--- src/rtl/ray_tri_scheduler.sv ---
// Feeds triangles to a pipelined ray/triangle intersection unit and keeps the closest hit.
// Optional build macro SCHED_ANYHIT_EN: stop issuing at the first reported hit.
module ray_tri_scheduler #(
  parameter int IDX_W        = 16,
  parameter int MAX_INFLIGHT = 8
) (
  input  logic                           i_clk,
  input  logic                           i_rst,
  input  logic                           i_start,
  input  logic signed [0:1][0:2][31:0]   i_ray,
  input  logic        [IDX_W-1:0]        i_num_tri,
  input  logic                           i_tri_valid,
  input  logic signed [0:2][0:2][31:0]   i_tri,
  output logic                           o_tri_ready,
  output logic                           o_isect_en,
  output logic        [0:2][0:2][31:0]   o_isect_tri,
  output logic        [0:1][0:2][31:0]   o_isect_ray,
  input  logic signed [31:0]             i_isect_t,
  input  logic                           i_isect_result,
  input  logic                           i_isect_valid,
  output logic                           o_busy,
  output logic                           o_done,
  output logic                           o_hit,
  output logic signed [31:0]             o_hit_t,
  output logic        [IDX_W-1:0]        o_hit_idx,
  output logic                           o_err
);

  localparam int PW = $clog2(MAX_INFLIGHT);
  localparam int CW = PW + 1;
  localparam logic signed [31:0] T_MAX = 32'sh7FFF_FFFF;

  typedef enum logic [1:0] {IDLE, RUN, DRAIN, DONE} state_t;

  state_t state;
  state_t state_n;

  logic [0:1][0:2][31:0] ray_q;
  logic [IDX_W-1:0]      num_q;
  logic [IDX_W-1:0]      issued;
  logic [CW-1:0]         inflight;
  logic [CW-1:0]         inflight_n;
  logic [IDX_W-1:0]      tags [MAX_INFLIGHT];
  logic [PW-1:0]         wr_ptr;
  logic [PW-1:0]         rd_ptr;
  logic signed [31:0]    best_t;

  logic start_ok;
  logic push;
  logic pop;
  logic stop;
  logic take;
  logic ready;
  logic done_set;

  always_ff @(posedge i_clk) begin
    if (i_rst) state <= IDLE;
    else       state <= state_n;
  end

  always_comb begin
    state_n  = state;
    start_ok = 1'b0;
    pop      = i_isect_valid && (inflight != '0);
`ifdef SCHED_ANYHIT_EN
    // the first hit wins; later hits are popped but never recorded
    stop     = pop && i_isect_result;
    take     = stop && !o_hit;
`else
    stop     = 1'b0;
    take     = pop && i_isect_result && (i_isect_t < best_t);
`endif
    ready    = (state == RUN)
            && (issued < num_q)
            && (inflight < CW'(MAX_INFLIGHT))
            && !stop;
    push       = ready && i_tri_valid;
    inflight_n = inflight + CW'(push) - CW'(pop);
    unique case (state)
      IDLE, DONE: begin
        if (i_start) begin
          start_ok = 1'b1;
          state_n  = (i_num_tri == '0) ? DONE : RUN;
        end
      end
      RUN: begin
        if ((issued == num_q) || stop) state_n = DRAIN;
      end
      DRAIN: begin
        if (inflight_n == '0) state_n = DONE;
      end
      default: state_n = IDLE;
    endcase
    done_set = (state_n == DONE) && ((state != DONE) || start_ok);
  end

  always_ff @(posedge i_clk) begin
    if (i_rst) begin
      ray_q       <= '0;
      num_q       <= '0;
      issued      <= '0;
      inflight    <= '0;
      wr_ptr      <= '0;
      rd_ptr      <= '0;
      best_t      <= T_MAX;
      o_hit       <= 1'b0;
      o_hit_idx   <= '0;
      o_err       <= 1'b0;
      o_done      <= 1'b0;
      o_isect_en  <= 1'b0;
      o_isect_tri <= '0;
      for (int i = 0; i < MAX_INFLIGHT; i++) tags[i] <= '0;
    end else begin
      o_isect_en <= push;
      o_done     <= done_set;
      inflight   <= inflight_n;
      if (push) begin
        o_isect_tri  <= i_tri;
        tags[wr_ptr] <= issued;
        wr_ptr       <= wr_ptr + 1'b1;
        issued       <= issued + 1'b1;
      end
      if (pop) rd_ptr <= rd_ptr + 1'b1;
      if (start_ok) begin
        ray_q     <= i_ray;
        num_q     <= i_num_tri;
        issued    <= '0;
        best_t    <= T_MAX;
        o_hit     <= 1'b0;
        o_hit_idx <= '0;
        o_err     <= 1'b0;
      end else begin
        if (take) begin
          best_t    <= i_isect_t;
          o_hit_idx <= tags[rd_ptr];
          o_hit     <= 1'b1;
        end
        // a result nobody asked for is only an error while a job is live
        if (i_isect_valid && (inflight == '0)
            && ((state == RUN) || (state == DRAIN)))
          o_err <= 1'b1;
      end
    end
  end

  assign o_tri_ready = ready;
  assign o_isect_ray = ray_q;
  assign o_busy      = (state == RUN) || (state == DRAIN);
  assign o_hit_t     = best_t;

endmodule

--- config.mk ---
export PLATFORM = asap7
export DESIGN_NAME = ray_tri_scheduler
export DESIGN_NICKNAME = d
export VERILOG_FILES = /design/src/rtl/ray_tri_scheduler.sv
export SDC_FILE = /design/constraint.sdc
export NUM_CORES = 1
export LEC_CHECK = 0
export ABC_AREA = 1
export BUFFER_PORTS_ARGS = -buffer_cell BUFx2_ASAP7_75t_R
export CAP_MARGIN = 20
export CORE_AREA = 2 2 34.4 34.6
export CORNER = BC
export DETAILED_ROUTE_END_ITERATION = 10
export DIE_AREA = 0 0 36.4 36.6
export PLACE_DENSITY_LB_ADDON = 0.15
export SLEW_MARGIN = 10
export SYNTH_ARGS = -nofsm -noshare
export SYNTH_HDL_FRONTEND = slang
export SYNTH_SLANG_ARGS = --single-unit
--- constraint.sdc ---
# times in ps, capacitances in fF
create_clock -name i_clk -period 600 [get_ports i_clk]
set_input_delay 30 -clock i_clk [delete_from_list [all_inputs] [get_ports i_clk]]
set_output_delay 30 -clock i_clk [all_outputs]
set_load 0.5 [all_outputs]
After elaboration in Yosys (flattened, before gate mapping)
Memory sizes are Yosys's and may differ from the RTL's. A register that Yosys moved wholly into a read port is not among the register bits.
Index checks and enable logic that the tools add are counted.
{ "op_classes": {"addsub": 5, "magnitude_cmp": 3, "n_eq_ne": 6, "mux": 15, "reduce_logical": 19} }
{ "op_table": {"columns": ["operator", "n"], "rows": [
  ["$lt A32 B32 Y1", 1],
  ["$add A16 B1 Y16 const B", 1],
  ["$eq A16 B16 Y1", 1],
  ["$logic_not A16 Y1", 1],
  ["$lt A16 B16 Y1", 1],
  ["$mux W16", 1],
  ["$reduce_or A16 Y1", 1],
  ["$logic_and A1 B1 Y1", 9],
  ["$logic_not A4 Y1", 2],
  ["$mux W1", 8],
  ["$mux W2", 4],
  ["$add A3 B1 Y3 const B", 2],
  ["$eq A2 B2 Y1 const B", 3],
  ["$pmux W2 S3", 1],
  ["$add A4 B1 Y4", 1],
  ["$lt A4 B4 Y1 const B", 1],
  ["$reduce_bool A4 Y1", 1],
  ["$reduce_or A2 Y1", 2],
  ["$sub A4 B1 Y4", 1],
  ["$mux W3", 1],
  ["$eq A2 B1 Y1 const B", 1],
  ["$logic_not A2 Y1", 1],
  ["$logic_or A1 B1 Y1", 2],
  ["$ne A2 B2 Y1 const B", 1]
]} }
{ "word_totals": {"register_bits": 560, "mem_bits_rw": 128, "in_bits": 534, "out_inout_bits": 534, "word_cells": 75, "memories": 1} }
{ "mem_list": {"columns": ["name", "depth", "word_bits", "read_ports", "rd_ports_with_merged_regs", "write_ports", "line", "text"], "rows": [
  ["tags", 8, 16, 1, 1, 8, "43", "logic [IDX_W-1:0] tags [MAX_INFLIGHT];"]
]} }

Longest topological paths before layout
Gate-level depths: netlist of run 1.
{ "logic_depth": {"ltp_word": 11, "depth_mapped": 20, "mapped_depth_nobuf": 18} }

Least setup slack after synthesis of run 1
Ideal clock, no wire load.
{ "synth_path": {"path_kind": "register -> register", "startpoint": "register issued[9]", "endpoint": "register o_done", "setup_time_ps": 15.1, "arrival_time_ps": 323.2, "required_ps": 584.9, "slack_ps": 261.7, "stages_incl_launch_ff": 21, "n_path_buf": 2, "synth_period_minus_slack_ps": 338.3, "path_cell_list": "DFFHQNx1 > BUFx6f > INVx3 > NOR2x1 > NOR2x1 > NAND2x1 > NOR2x1 > NAND2x1 > AOI21x1 > NOR2x2 > NAND2x2 > BUFx2 > NOR2x1 > OAI21x1 > FAx1 > XOR2x2 > INVx1 > OR4x1 > AOI21x1 > NAND2x1 > AOI21x1"} }
{ "synth_between": {"elab_chain_cells": 11, "word_cells_on_any_way": 13, "cone_classes": "add/sub: 2; order compare: 1; eq/ne: 2; mux: 3; reduce/logical: 5"} }
{ "synth_rtl": {"columns": ["item", "line", "text"], "rows": [
  ["start: declaration", "40", "logic [IDX_W-1:0] issued;"],
  ["start signal: assignment", "121", "issued <= issued + 1'b1;"],
  ["$lt A16 B16 Y1", "74", "&& (issued < num_q)"],
  ["$logic_and A1 B1 Y1", "74", null],
  ["$logic_and A1 B1 Y1", "75", "&& (inflight < CW'(MAX_INFLIGHT))"],
  ["via o_tri_ready", "14", "output logic o_tri_ready,"],
  ["$logic_and A1 B1 Y1", "77", "push = ready && i_tri_valid;"],
  ["$add A4 B1 Y4", "78", "inflight_n = inflight + CW'(push) - CW'(pop);"],
  ["$sub A4 B1 Y4", "78", null],
  ["$logic_not A4 Y1", "90", "if (inflight_n == '0) state_n = DONE;"],
  ["$mux W2", "90", null],
  ["$pmux W2 S3", "79", "unique case (state)"],
  ["$eq A2 B2 Y1", "94", "done_set = (state_n == DONE) && ((state != DONE) || start_ok);"],
  ["$logic_and A1 B1 Y1", "94", null],
  ["end signal: assignment", "115", "o_done <= done_set;"],
  ["end: declaration", "22", "output logic o_done,"]
]} }
The timed path passes the listed nets, and every way through them passes these cells.
A chain may end at the register's enable or synchronous reset.

Final worst setup path of run 1
{ "layout_path": {"startpoint": "register issued[10]", "endpoint": "register o_isect_tri[173] (netlist bit)"} }
{ "layout_between": {"elab_chain_cells": 4} }
{ "layout_rtl": {"columns": ["item", "line", "text"], "rows": [
  ["$lt A16 B16 Y1", "74", null],
  ["$logic_and A1 B1 Y1", "74", null],
  ["$logic_and A1 B1 Y1", "75", null],
  ["$logic_and A1 B1 Y1", "77", null],
  ["end signal: assignment", "118", "o_isect_tri <= i_tri;"],
  ["end: declaration", "16", "output logic [0:2][0:2][31:0] o_isect_tri,"]
]} }
Every way passes these cells.

==> results of run 1 <==
==> power groups by stage <==
| stage | sequential, mW | combinational, mW | clock, mW |
|---|---|---|---|
| 6_report | 2.03 | 1.37 | 1.42 |
| 5_1_grt | 2.03 | 1.42 | 1.46 |
| 4_1_cts | 2.03 | 1.22 | 1.42 |
| 3_5_place_dp | 2.08 | 1.05 | 0 |
| 3_3_place_gp | 2.08 | 1.05 | 0 |
| 2_1_floorplan | 2.07 | 0.735 | 0 |
==> registers in the layout, indices dropped and copies added, names as in the netlist <==
register     count
o_isect_tri    288
wr_ptr           3
issued          16
state            2
o_hit            1
num_q           16
o_hit_idx       16
o_isect_ray    192
o_hit_t         32
o_isect_en       1
o_done           1
inflight         4
tags           128
rd_ptr           3
o_err            1
==> final timing paths <==
path                            startpoint          endpoint  slack, ps  depth (start not counted)
worst min-delay path             i_tri[71]   o_isect_tri[71]          3                          5
worst max-delay path            issued[10]  o_isect_tri[173]        135                         13
worst max register to register  issued[10]  o_isect_tri[173]        135                         13
worst min register to register  tags[3][4]        tags[3][4]         34                          1
==> worst min-delay path: stages <==
cell    delay (ps)
BUFx2           12
BUFx2           13
BUFx2           12
OA21x2          15
OA21x2          11
==> cell usage in the layout, fill, tap and decap left out, types with 11 or more instances in the layout <==
master / synthesis / layout
AND2x2: 25 / 24
AND3x1: 35 / 35
AO21x1: 183 / 183
AO22x1: 32 / 32
AOI21x1: 99 / 99
BUFx16f: 0 / 36
BUFx2: 226 / 2760
BUFx3: 11 / 25
BUFx6f: 7 / 11
DFFHQNx1: 704 / 704
INVx1: 649 / 646
MAJx2: 11 / 11
NAND2x1: 154 / 154
NOR2x1: 70 / 68
OA21x2: 996 / 996
OAI21x1: 37 / 37
OAI22x1: 84 / 84
XOR2x2: 20 / 20
==> area by class of cell <==
cell class	instances	area [sq um]
multi-input combinational	1800	187
tap	301	8.78
clock buffer	63	16.2
inverter	657	28.9
timing repair buffer	2791	205
clock inverter	7	0.612
sequential	704	205
fill	5082	396
==> kinds of logic (layout without fill, tap and decap cells) <==
kind of cell,Yosys count,after routing
compound gates,1438,1438
buf+inv,902,3518
flops,704,704
simple gates,323,323
xor+xnor,27,27
fa+ha+maj,12,12
==> repair_timing <==
action / 4_1_cts / 5_1_grt
endpoints found under the hold margin: 544 / 396
hold buffers: 928 / 759
setup endpoints to repair: 0 / 0
==> metrics by stage <==
stage / cell area, sq um / setup slack, ps / hold WS (ps) / std cells
6_report: 652 / 135 / 3.47 / 6323
5_1_grt: 652 / 134 / -0.507 / 6323
4_1_cts: 597 / 161 / -29.0 / 5564
3_5_place_dp: 512 / 169 / 33.7 / 4566
3_3_place_gp: 512 / 172 / 33.4 / 4565
2_1_floorplan: 440 / 262 / 32.7 / 3406
==> per-layer routing <==
layer | track usage, % | up-vias
M1 | - | 16200
M2 | 27.4 | 22700
M3 | 24.9 | 3704
M4 | 11.6 | 719
M5 | 6.66 | 34
M6 | 0.365 | 14
M7 | 0 | -
==> impl_metrics.py, run 1 <==
metrics = {
    "pwr": {
        "power_mw": 4.82,
        "seqPwrFrac_pct": 42.1,
        "p_sw_mw": 1.33,
        "clkPwrFrac_pct": 29.4,
        "power_leakage_nw": 406,
        "power.internal_mw": 3.48,
        "vdd_drop_max_mv": 5.02,
        "p_comb_share_pct": 28.5,
        "switching_share_pct": 27.7,
        "p_per_area_mw_per_mm2": 7390,
    },
    "yosys": {
        "synth-compound-area-share_pct": 34.3,
        "synth_comb_area_leader": "compound AO/OA/AOI/OAI gates",
        "syn_area_sq_um": 440,
        "yosysTopAreaCell": "DFFHQNx1",
        "synthFlopType": "DFFHQNx1",
        "syn_nets": 3941,
        "yosysUniqueCellTypes": 36,
        "ys_seq_elements": 704,
        "synth-xor-area-share_pct": 0.991,
        "synthSimpleGateAreaFrac_pct": 6.88,
        "ys_top_cells_by_area": "DFFHQNx1 47%, OA21x2 23%, INVx1 6.5%",
        "yosysMostFrequentCell": "OA21x2",
        "yosys-top-cells-count": "996 x OA21x2, 704 x DFFHQNx1, 649 x INVx1",
        "ys.warnings.count": 1,
        "synth_fa_ha_area_share_pct": 0.374,
        "async_flop_share_pct": 0,
        "avgSynthCellArea_sq_um": 0.129,
        "synth.yosys.seq_area_share_pct": 46.7,
        "synth_top_area_share_pct": 46.7,
        "synthCells": 3406,
    },
    "placed_design": {
        "dp_hpwl_microns": 12300,
        "port_buffers": 1067,
        "gp_congestion": 0.622,
    },
    "critical_path": {
        "critical_path_class": "flip-flop to flip-flop",
        "cp_max_fo": 147,
        "path_buf_inv": 3,
        "worstPathCellList": "INVx2, NOR2x1, NOR2x1, NAND2x1, NAND2x1, NAND2x1, OAI21x1, NOR2x2, NAND2x2, BUFx6f, OA21x2, BUFx2, OA21x2",
        "crit_path_max_incr_delay_ps": 70,
        "cp_slowest_cell": "DFFHQNx1",
        "start_kind": "flip-flop",
        "worstPathArrival_ps": 528,
        "cpMostUsedCell": "NAND2x1",
        "worstPathRequired_ps": 663,
        "path_delay_family": "simple AND/OR/NAND/NOR gates",
        "end_kind": "flip-flop",
    },
    "global_route": {
        "grt_pass1_wl_microns": 22900,
        "grt_pass1_vias": 35100,
        "grt_overflow_total": 0,
        "grt_use_total_pct": 14.2,
        "grt_max_degree": 148,
    },
    "timing": {
        "timing.final.crit_share_pct": 77.5,
        "rsz0062_at_grt": "false",
        "max_freq_mhz": 2150,
        "period_needed_ps": 465,
        "finalClockSkew_ps": 8.00,
        "fin_tns_setup_ps": 0,
        "hold_viol": 0,
        "relSlewSlack_pct": 18.0,
        "setup_viol": 0,
        "tightest_slew_ps": 262,
        "finalMaxSlewViolations": 0,
    },
    "clock_tree": {
        "clock_sinks": 704,
        "postCtsSetupBuffers": 0,
        "cts_buffers": 39,
        "clock_latency_ps": 76,
        "cts_root_buf": "BUFx8",
        "ctsResizeCount": 0,
        "cts_tree": "built",
        "cts.reportedPaths.clkPinSlew_ps": 18,
        "clockBufferDepth": 3,
        "htreeDepth": 2,
    },
    "floorplanning": {
        "dieArea_sq_mm": 0.00133,
        "core_area_sq_mm": 0.00105,
        "num_io_pins": 1068,
        "start_util_pct": 42.0,
        "rows": 120,
        "dieWidth_microns": 36.4,
        "die_h_microns": 36.6,
    },
    "finish": {
        "area.growth.synth_to_final_pct": 48.2,
        "final_core_util_pct": 62.2,
        "diodes": 0,
        "drive_gt1_share_pct": 65.6,
        "num-nets-final": 6528,
    },
    "route": {
        "wire_per_inst_microns": 2.80,
        "ant_nets": 0,
        "wl_microns": 17700,
        "drtIter0Drc": 852,
        "wl_m2_microns": 5570,
        "route.vias.total": 43300,
        "dr_wl_m3_microns": 7730,
        "vias_per_cell": 6.85,
        "dr_wl_m4_microns": 3310,
        "top_layer": "M7",
        "dr.pass1.iters": 5,
        "route.detailed.drc": 0,
    },
    "outcome": {
        "status": "complete, no violations",
    },
    "run": {
        "max_cap_viol_count": 0,
    },
    "worst_hold_path": {
        "hp-class": "input pin to flip-flop",
    },
}
(Power assumes the default switching activity.)
==> run 2: changes to the inputs <==
--- a/config.mk
+++ b/config.mk
@@ -5,13 +5,13 @@
 export SDC_FILE = /design/constraint.sdc
 export NUM_CORES = 1
 export LEC_CHECK = 0
-export ABC_AREA = 1
+export ABC_AREA = 0
 export BUFFER_PORTS_ARGS = -buffer_cell BUFx2_ASAP7_75t_R
 export CAP_MARGIN = 20
-export CORE_AREA = 2 2 34.4 34.6
+export CORE_AREA = 2 2 34.7 34.9
 export CORNER = BC
 export DETAILED_ROUTE_END_ITERATION = 10
-export DIE_AREA = 0 0 36.4 36.6
+export DIE_AREA = 0 0 36.7 36.9
 export PLACE_DENSITY_LB_ADDON = 0.15
 export SLEW_MARGIN = 10
 export SYNTH_ARGS = -nofsm -noshare
==> constraint.sdc (replaced) <==
# times in ps, capacitances in fF
create_clock -name i_clk -period 375 [get_ports i_clk]
set_input_delay 18.75 -clock i_clk [delete_from_list [all_inputs] [get_ports i_clk]]
set_output_delay 18.75 -clock i_clk [all_outputs]
set_load 0.5 [all_outputs]
==> run 2 against run 1 <==
The run now ends with setup timing unresolved. Fmax increased by 20%. Clock-buffer cell count decreased by 1. Sequential share of layout area decreased by 1.3 points. Synthesized cell count increased by 3.8%. Worst hold slack improved by 1.0 ps. Cell count increased by 5.3%. Sequential power increased by 61%. Cell area increased by 4.2%. Critical path depth unchanged. Non-clock buffer count increased by 294. Sequential cell count unchanged. Critical path type unchanged. Largest power group unchanged.
==> impl_metrics.py, run 2 <==
metrics = {
    "outcome": {
        "violations": "setup timing",
        "status": "complete, but fails checks",
    },
    "critical_path": {
        "worstPathArrival_ps": 456,
        "crit_path_max_incr_delay_ps": 55,
        "crit_start": "num_q[14]",
        "worstPathCellList": "XNOR2x1, OA211x2, AND2x2, OR5x1, AO221x2, INVx5, NAND2x2, BUFx3, BUFx3, BUFx3, BUFx10, BUFx4, OA211x2",
        "worstPathRequired_ps": 443,
        "path_delay_family": "buffers and inverters",
        "cp_max_fo": 66,
        "start_kind": "flip-flop",
        "worstReg2RegStart": "num_q[14]",
        "path_buf_inv": 6,
        "end_kind": "flip-flop",
        "cpMostUsedCell": "BUFx3",
        "critical_path_class": "flip-flop to flip-flop",
        "cp_slowest_cell": "BUFx4",
    },
    "floorplanning": {
        "die_h_microns": 36.9,
        "num_io_pins": 1068,
        "core_area_sq_mm": 0.00107,
        "dieArea_sq_mm": 0.00135,
        "rows": 121,
        "start_util_pct": 42.4,
        "dieWidth_microns": 36.7,
    },
    "timing": {
        "period_needed_ps": 388,
        "tightest_slew_ps": 295,
        "setup_viol": 45,
        "fin_tns_setup_ps": -278,
        "finalMaxSlewViolations": 0,
        "finalClockSkew_ps": 7.48,
        "relSlewSlack_pct": 7.82,
        "max_freq_mhz": 2580,
        "timing.final.crit_share_pct": 103,
        "rsz0062_at_grt": "true",
        "setup_ws_ps": -12.9,
        "hold_viol": 0,
    },
    "route": {
        "dr_wl_m4_microns": 3710,
        "ant_nets": 0,
        "wire_per_inst_microns": 2.83,
        "dr.pass1.iters": 4,
        "route.detailed.drc": 0,
        "drtIter0Drc": 1203,
        "route.vias.total": 48500,
        "dr_wl_m3_microns": 8300,
        "wl_m2_microns": 5510,
        "wl_microns": 18800,
        "top_layer": "M6",
        "vias_per_cell": 7.28,
    },
    "yosys": {
        "synth_top_area_share_pct": 45.4,
        "synthCells": 3537,
        "ys.warnings.count": 1,
        "yosysTopAreaCell": "DFFHQNx1",
        "synthFlopType": "DFFHQNx1",
        "syn_nets": 4072,
        "syn_area_sq_um": 452,
        "yosys-top-cells-count": "704 x DFFHQNx1, 637 x INVx1, 636 x OA211x2",
        "ys_top_cells_by_area": "DFFHQNx1 45%, OA211x2 16%, OR3x1 6.7%",
        "yosysMostFrequentCell": "DFFHQNx1",
        "ys_seq_elements": 704,
        "async_flop_share_pct": 0,
        "yosysUniqueCellTypes": 41,
        "avgSynthCellArea_sq_um": 0.128,
        "synth.yosys.seq_area_share_pct": 45.4,
    },
    "clock_tree": {
        "htreeDepth": 2,
        "clockBufferDepth": 3,
        "cts.reportedPaths.clkPinSlew_ps": 17,
        "clock_latency_ps": 75,
        "cts_buffers": 40,
        "cts_tree": "built",
        "clock_sinks": 704,
        "cts_root_buf": "BUFx8",
    },
    "pwr": {
        "p_per_area_mw_per_mm2": 11300,
        "power_mw": 7.71,
        "power_leakage_nw": 447,
        "vdd_drop_max_mv": 9.27,
    },
    "finish": {
        "max_flop_register": "o_isect_tri",
        "drive_gt1_share_pct": 61.3,
        "multi_input_area_sq_um": 192,
        "num-nets-final": 6862,
        "layout_common_cells": "2986 x BUFx2, 703 x DFFHQNx1, 636 x OA211x2",
        "regArea_sq_um": 205,
        "diodes": 0,
        "largest_reg_flops": 288,
        "fillers": 5051,
        "layout_commonest_cell": "BUFx2",
        "area.growth.synth_to_final_pct": 50.4,
    },
    "global_route": {
        "grt_overflow_total": 0,
        "grt_pass1_vias": 36400,
        "grt_use_total_pct": 14.1,
        "grt_max_degree": 169,
        "grt_pass1_wl_microns": 23500,
    },
    "placed_design": {
        "gp_congestion": 0.631,
        "dp_hpwl_microns": 12100,
        "port_buffers": 1067,
    },
    "worst_hold_path": {
        "hp-class": "input pin to flip-flop",
        "hp-start": "i_isect_t[1]",
    },
    "run": {
        "max_cap_viol_count": 0,
    },
}
## run 2: changes by cell type after synthesis, moves of 81 or more
cell     delta
OA21x2    -986
OAI21x1    +81
OAI22x1    -84
BUFx2      +85
OR3x1     +347
AO21x1    +133
OA211x2   +635
## run 2: path summary, 6_finish.rpt
check | end | slack [ps] | cells past startpoint
setup / recovery | o_isect_tri[264] | -13 | 13
hold / removal | o_hit_t[1] | 5 | 7
setup reg to reg | o_isect_tri[264] | -13 | 13
hold reg to reg | tags[6][6] | 43 | 2
## run 2: power breakdown
part	total (mW)	internal (mW)	switching (mW)
registers	3.26	3.16	0.0922
logic	2.24	1.24	1.01
clock network	2.21	1.15	1.07
total	7.71	5.55	2.16
## run 2: cells by family after synthesis
logic type	share of synthesized area [%]
AOI/OAI and AO/OA	27.8
buffers and inverters	12.1
DFF	45.4
and+or+nand+nor	13.2
xor gates and xnor gates	1.22
adders and majority gates	0.248
## run 2: area by class of cell
class / instances / share of cell area, %
Inverter: 640 / 4.15
Timing Repair Buffer: 3085 / 33.7
Multi-Input combinational cell: 1856 / 28.2
Clock buffer: 62 / 2.27
Sequential cell: 704 / 30.2
Clock inverter: 7 / 0.165
Tap cell: 303 / 1.30
## run 2: timing repair
item / CTS / global route
hold endpoints to repair: 547 / 516
hold buffers: 950 / 966
setup endpoints to repair: 2 / 108
cloned: 0 / 4
pin swaps: 0 / 11
gates resized for setup: 1 / 11
setup buffers: 1 / 2
## run 2: per-stage QoR
step	setup slack [ps]	util, %	area, sq um	hold WS, ps	cells
after global routing	-19.5	63.8	680	-0.461	6657
after CTS	-10.2	57.0	607	-39.7	5684
after detailed placement	-13.2	48.9	521	36.6	4664
after global placement	-12.3	48.9	521	36.9	4664
final	-12.9	63.8	680	4.51	6657
after floorplan	-43.7	-	452	22.6	3537
## run 2: worst min-delay path, stage by stage
cell and delay [ps]:
BUFx2 10, BUFx2 13, BUFx2 13, NOR2x1 7, BUFx2 13, AOI21x1 6, BUFx2 12
## run 2: layer usage
metal	vias to the layer above	track usage (%)
M7	-	0.127
M6	0	0.235
M5	24	5.43
M4	938	11.0
M3	4819	24.7
M2	25100	28.8
M1	17600	-
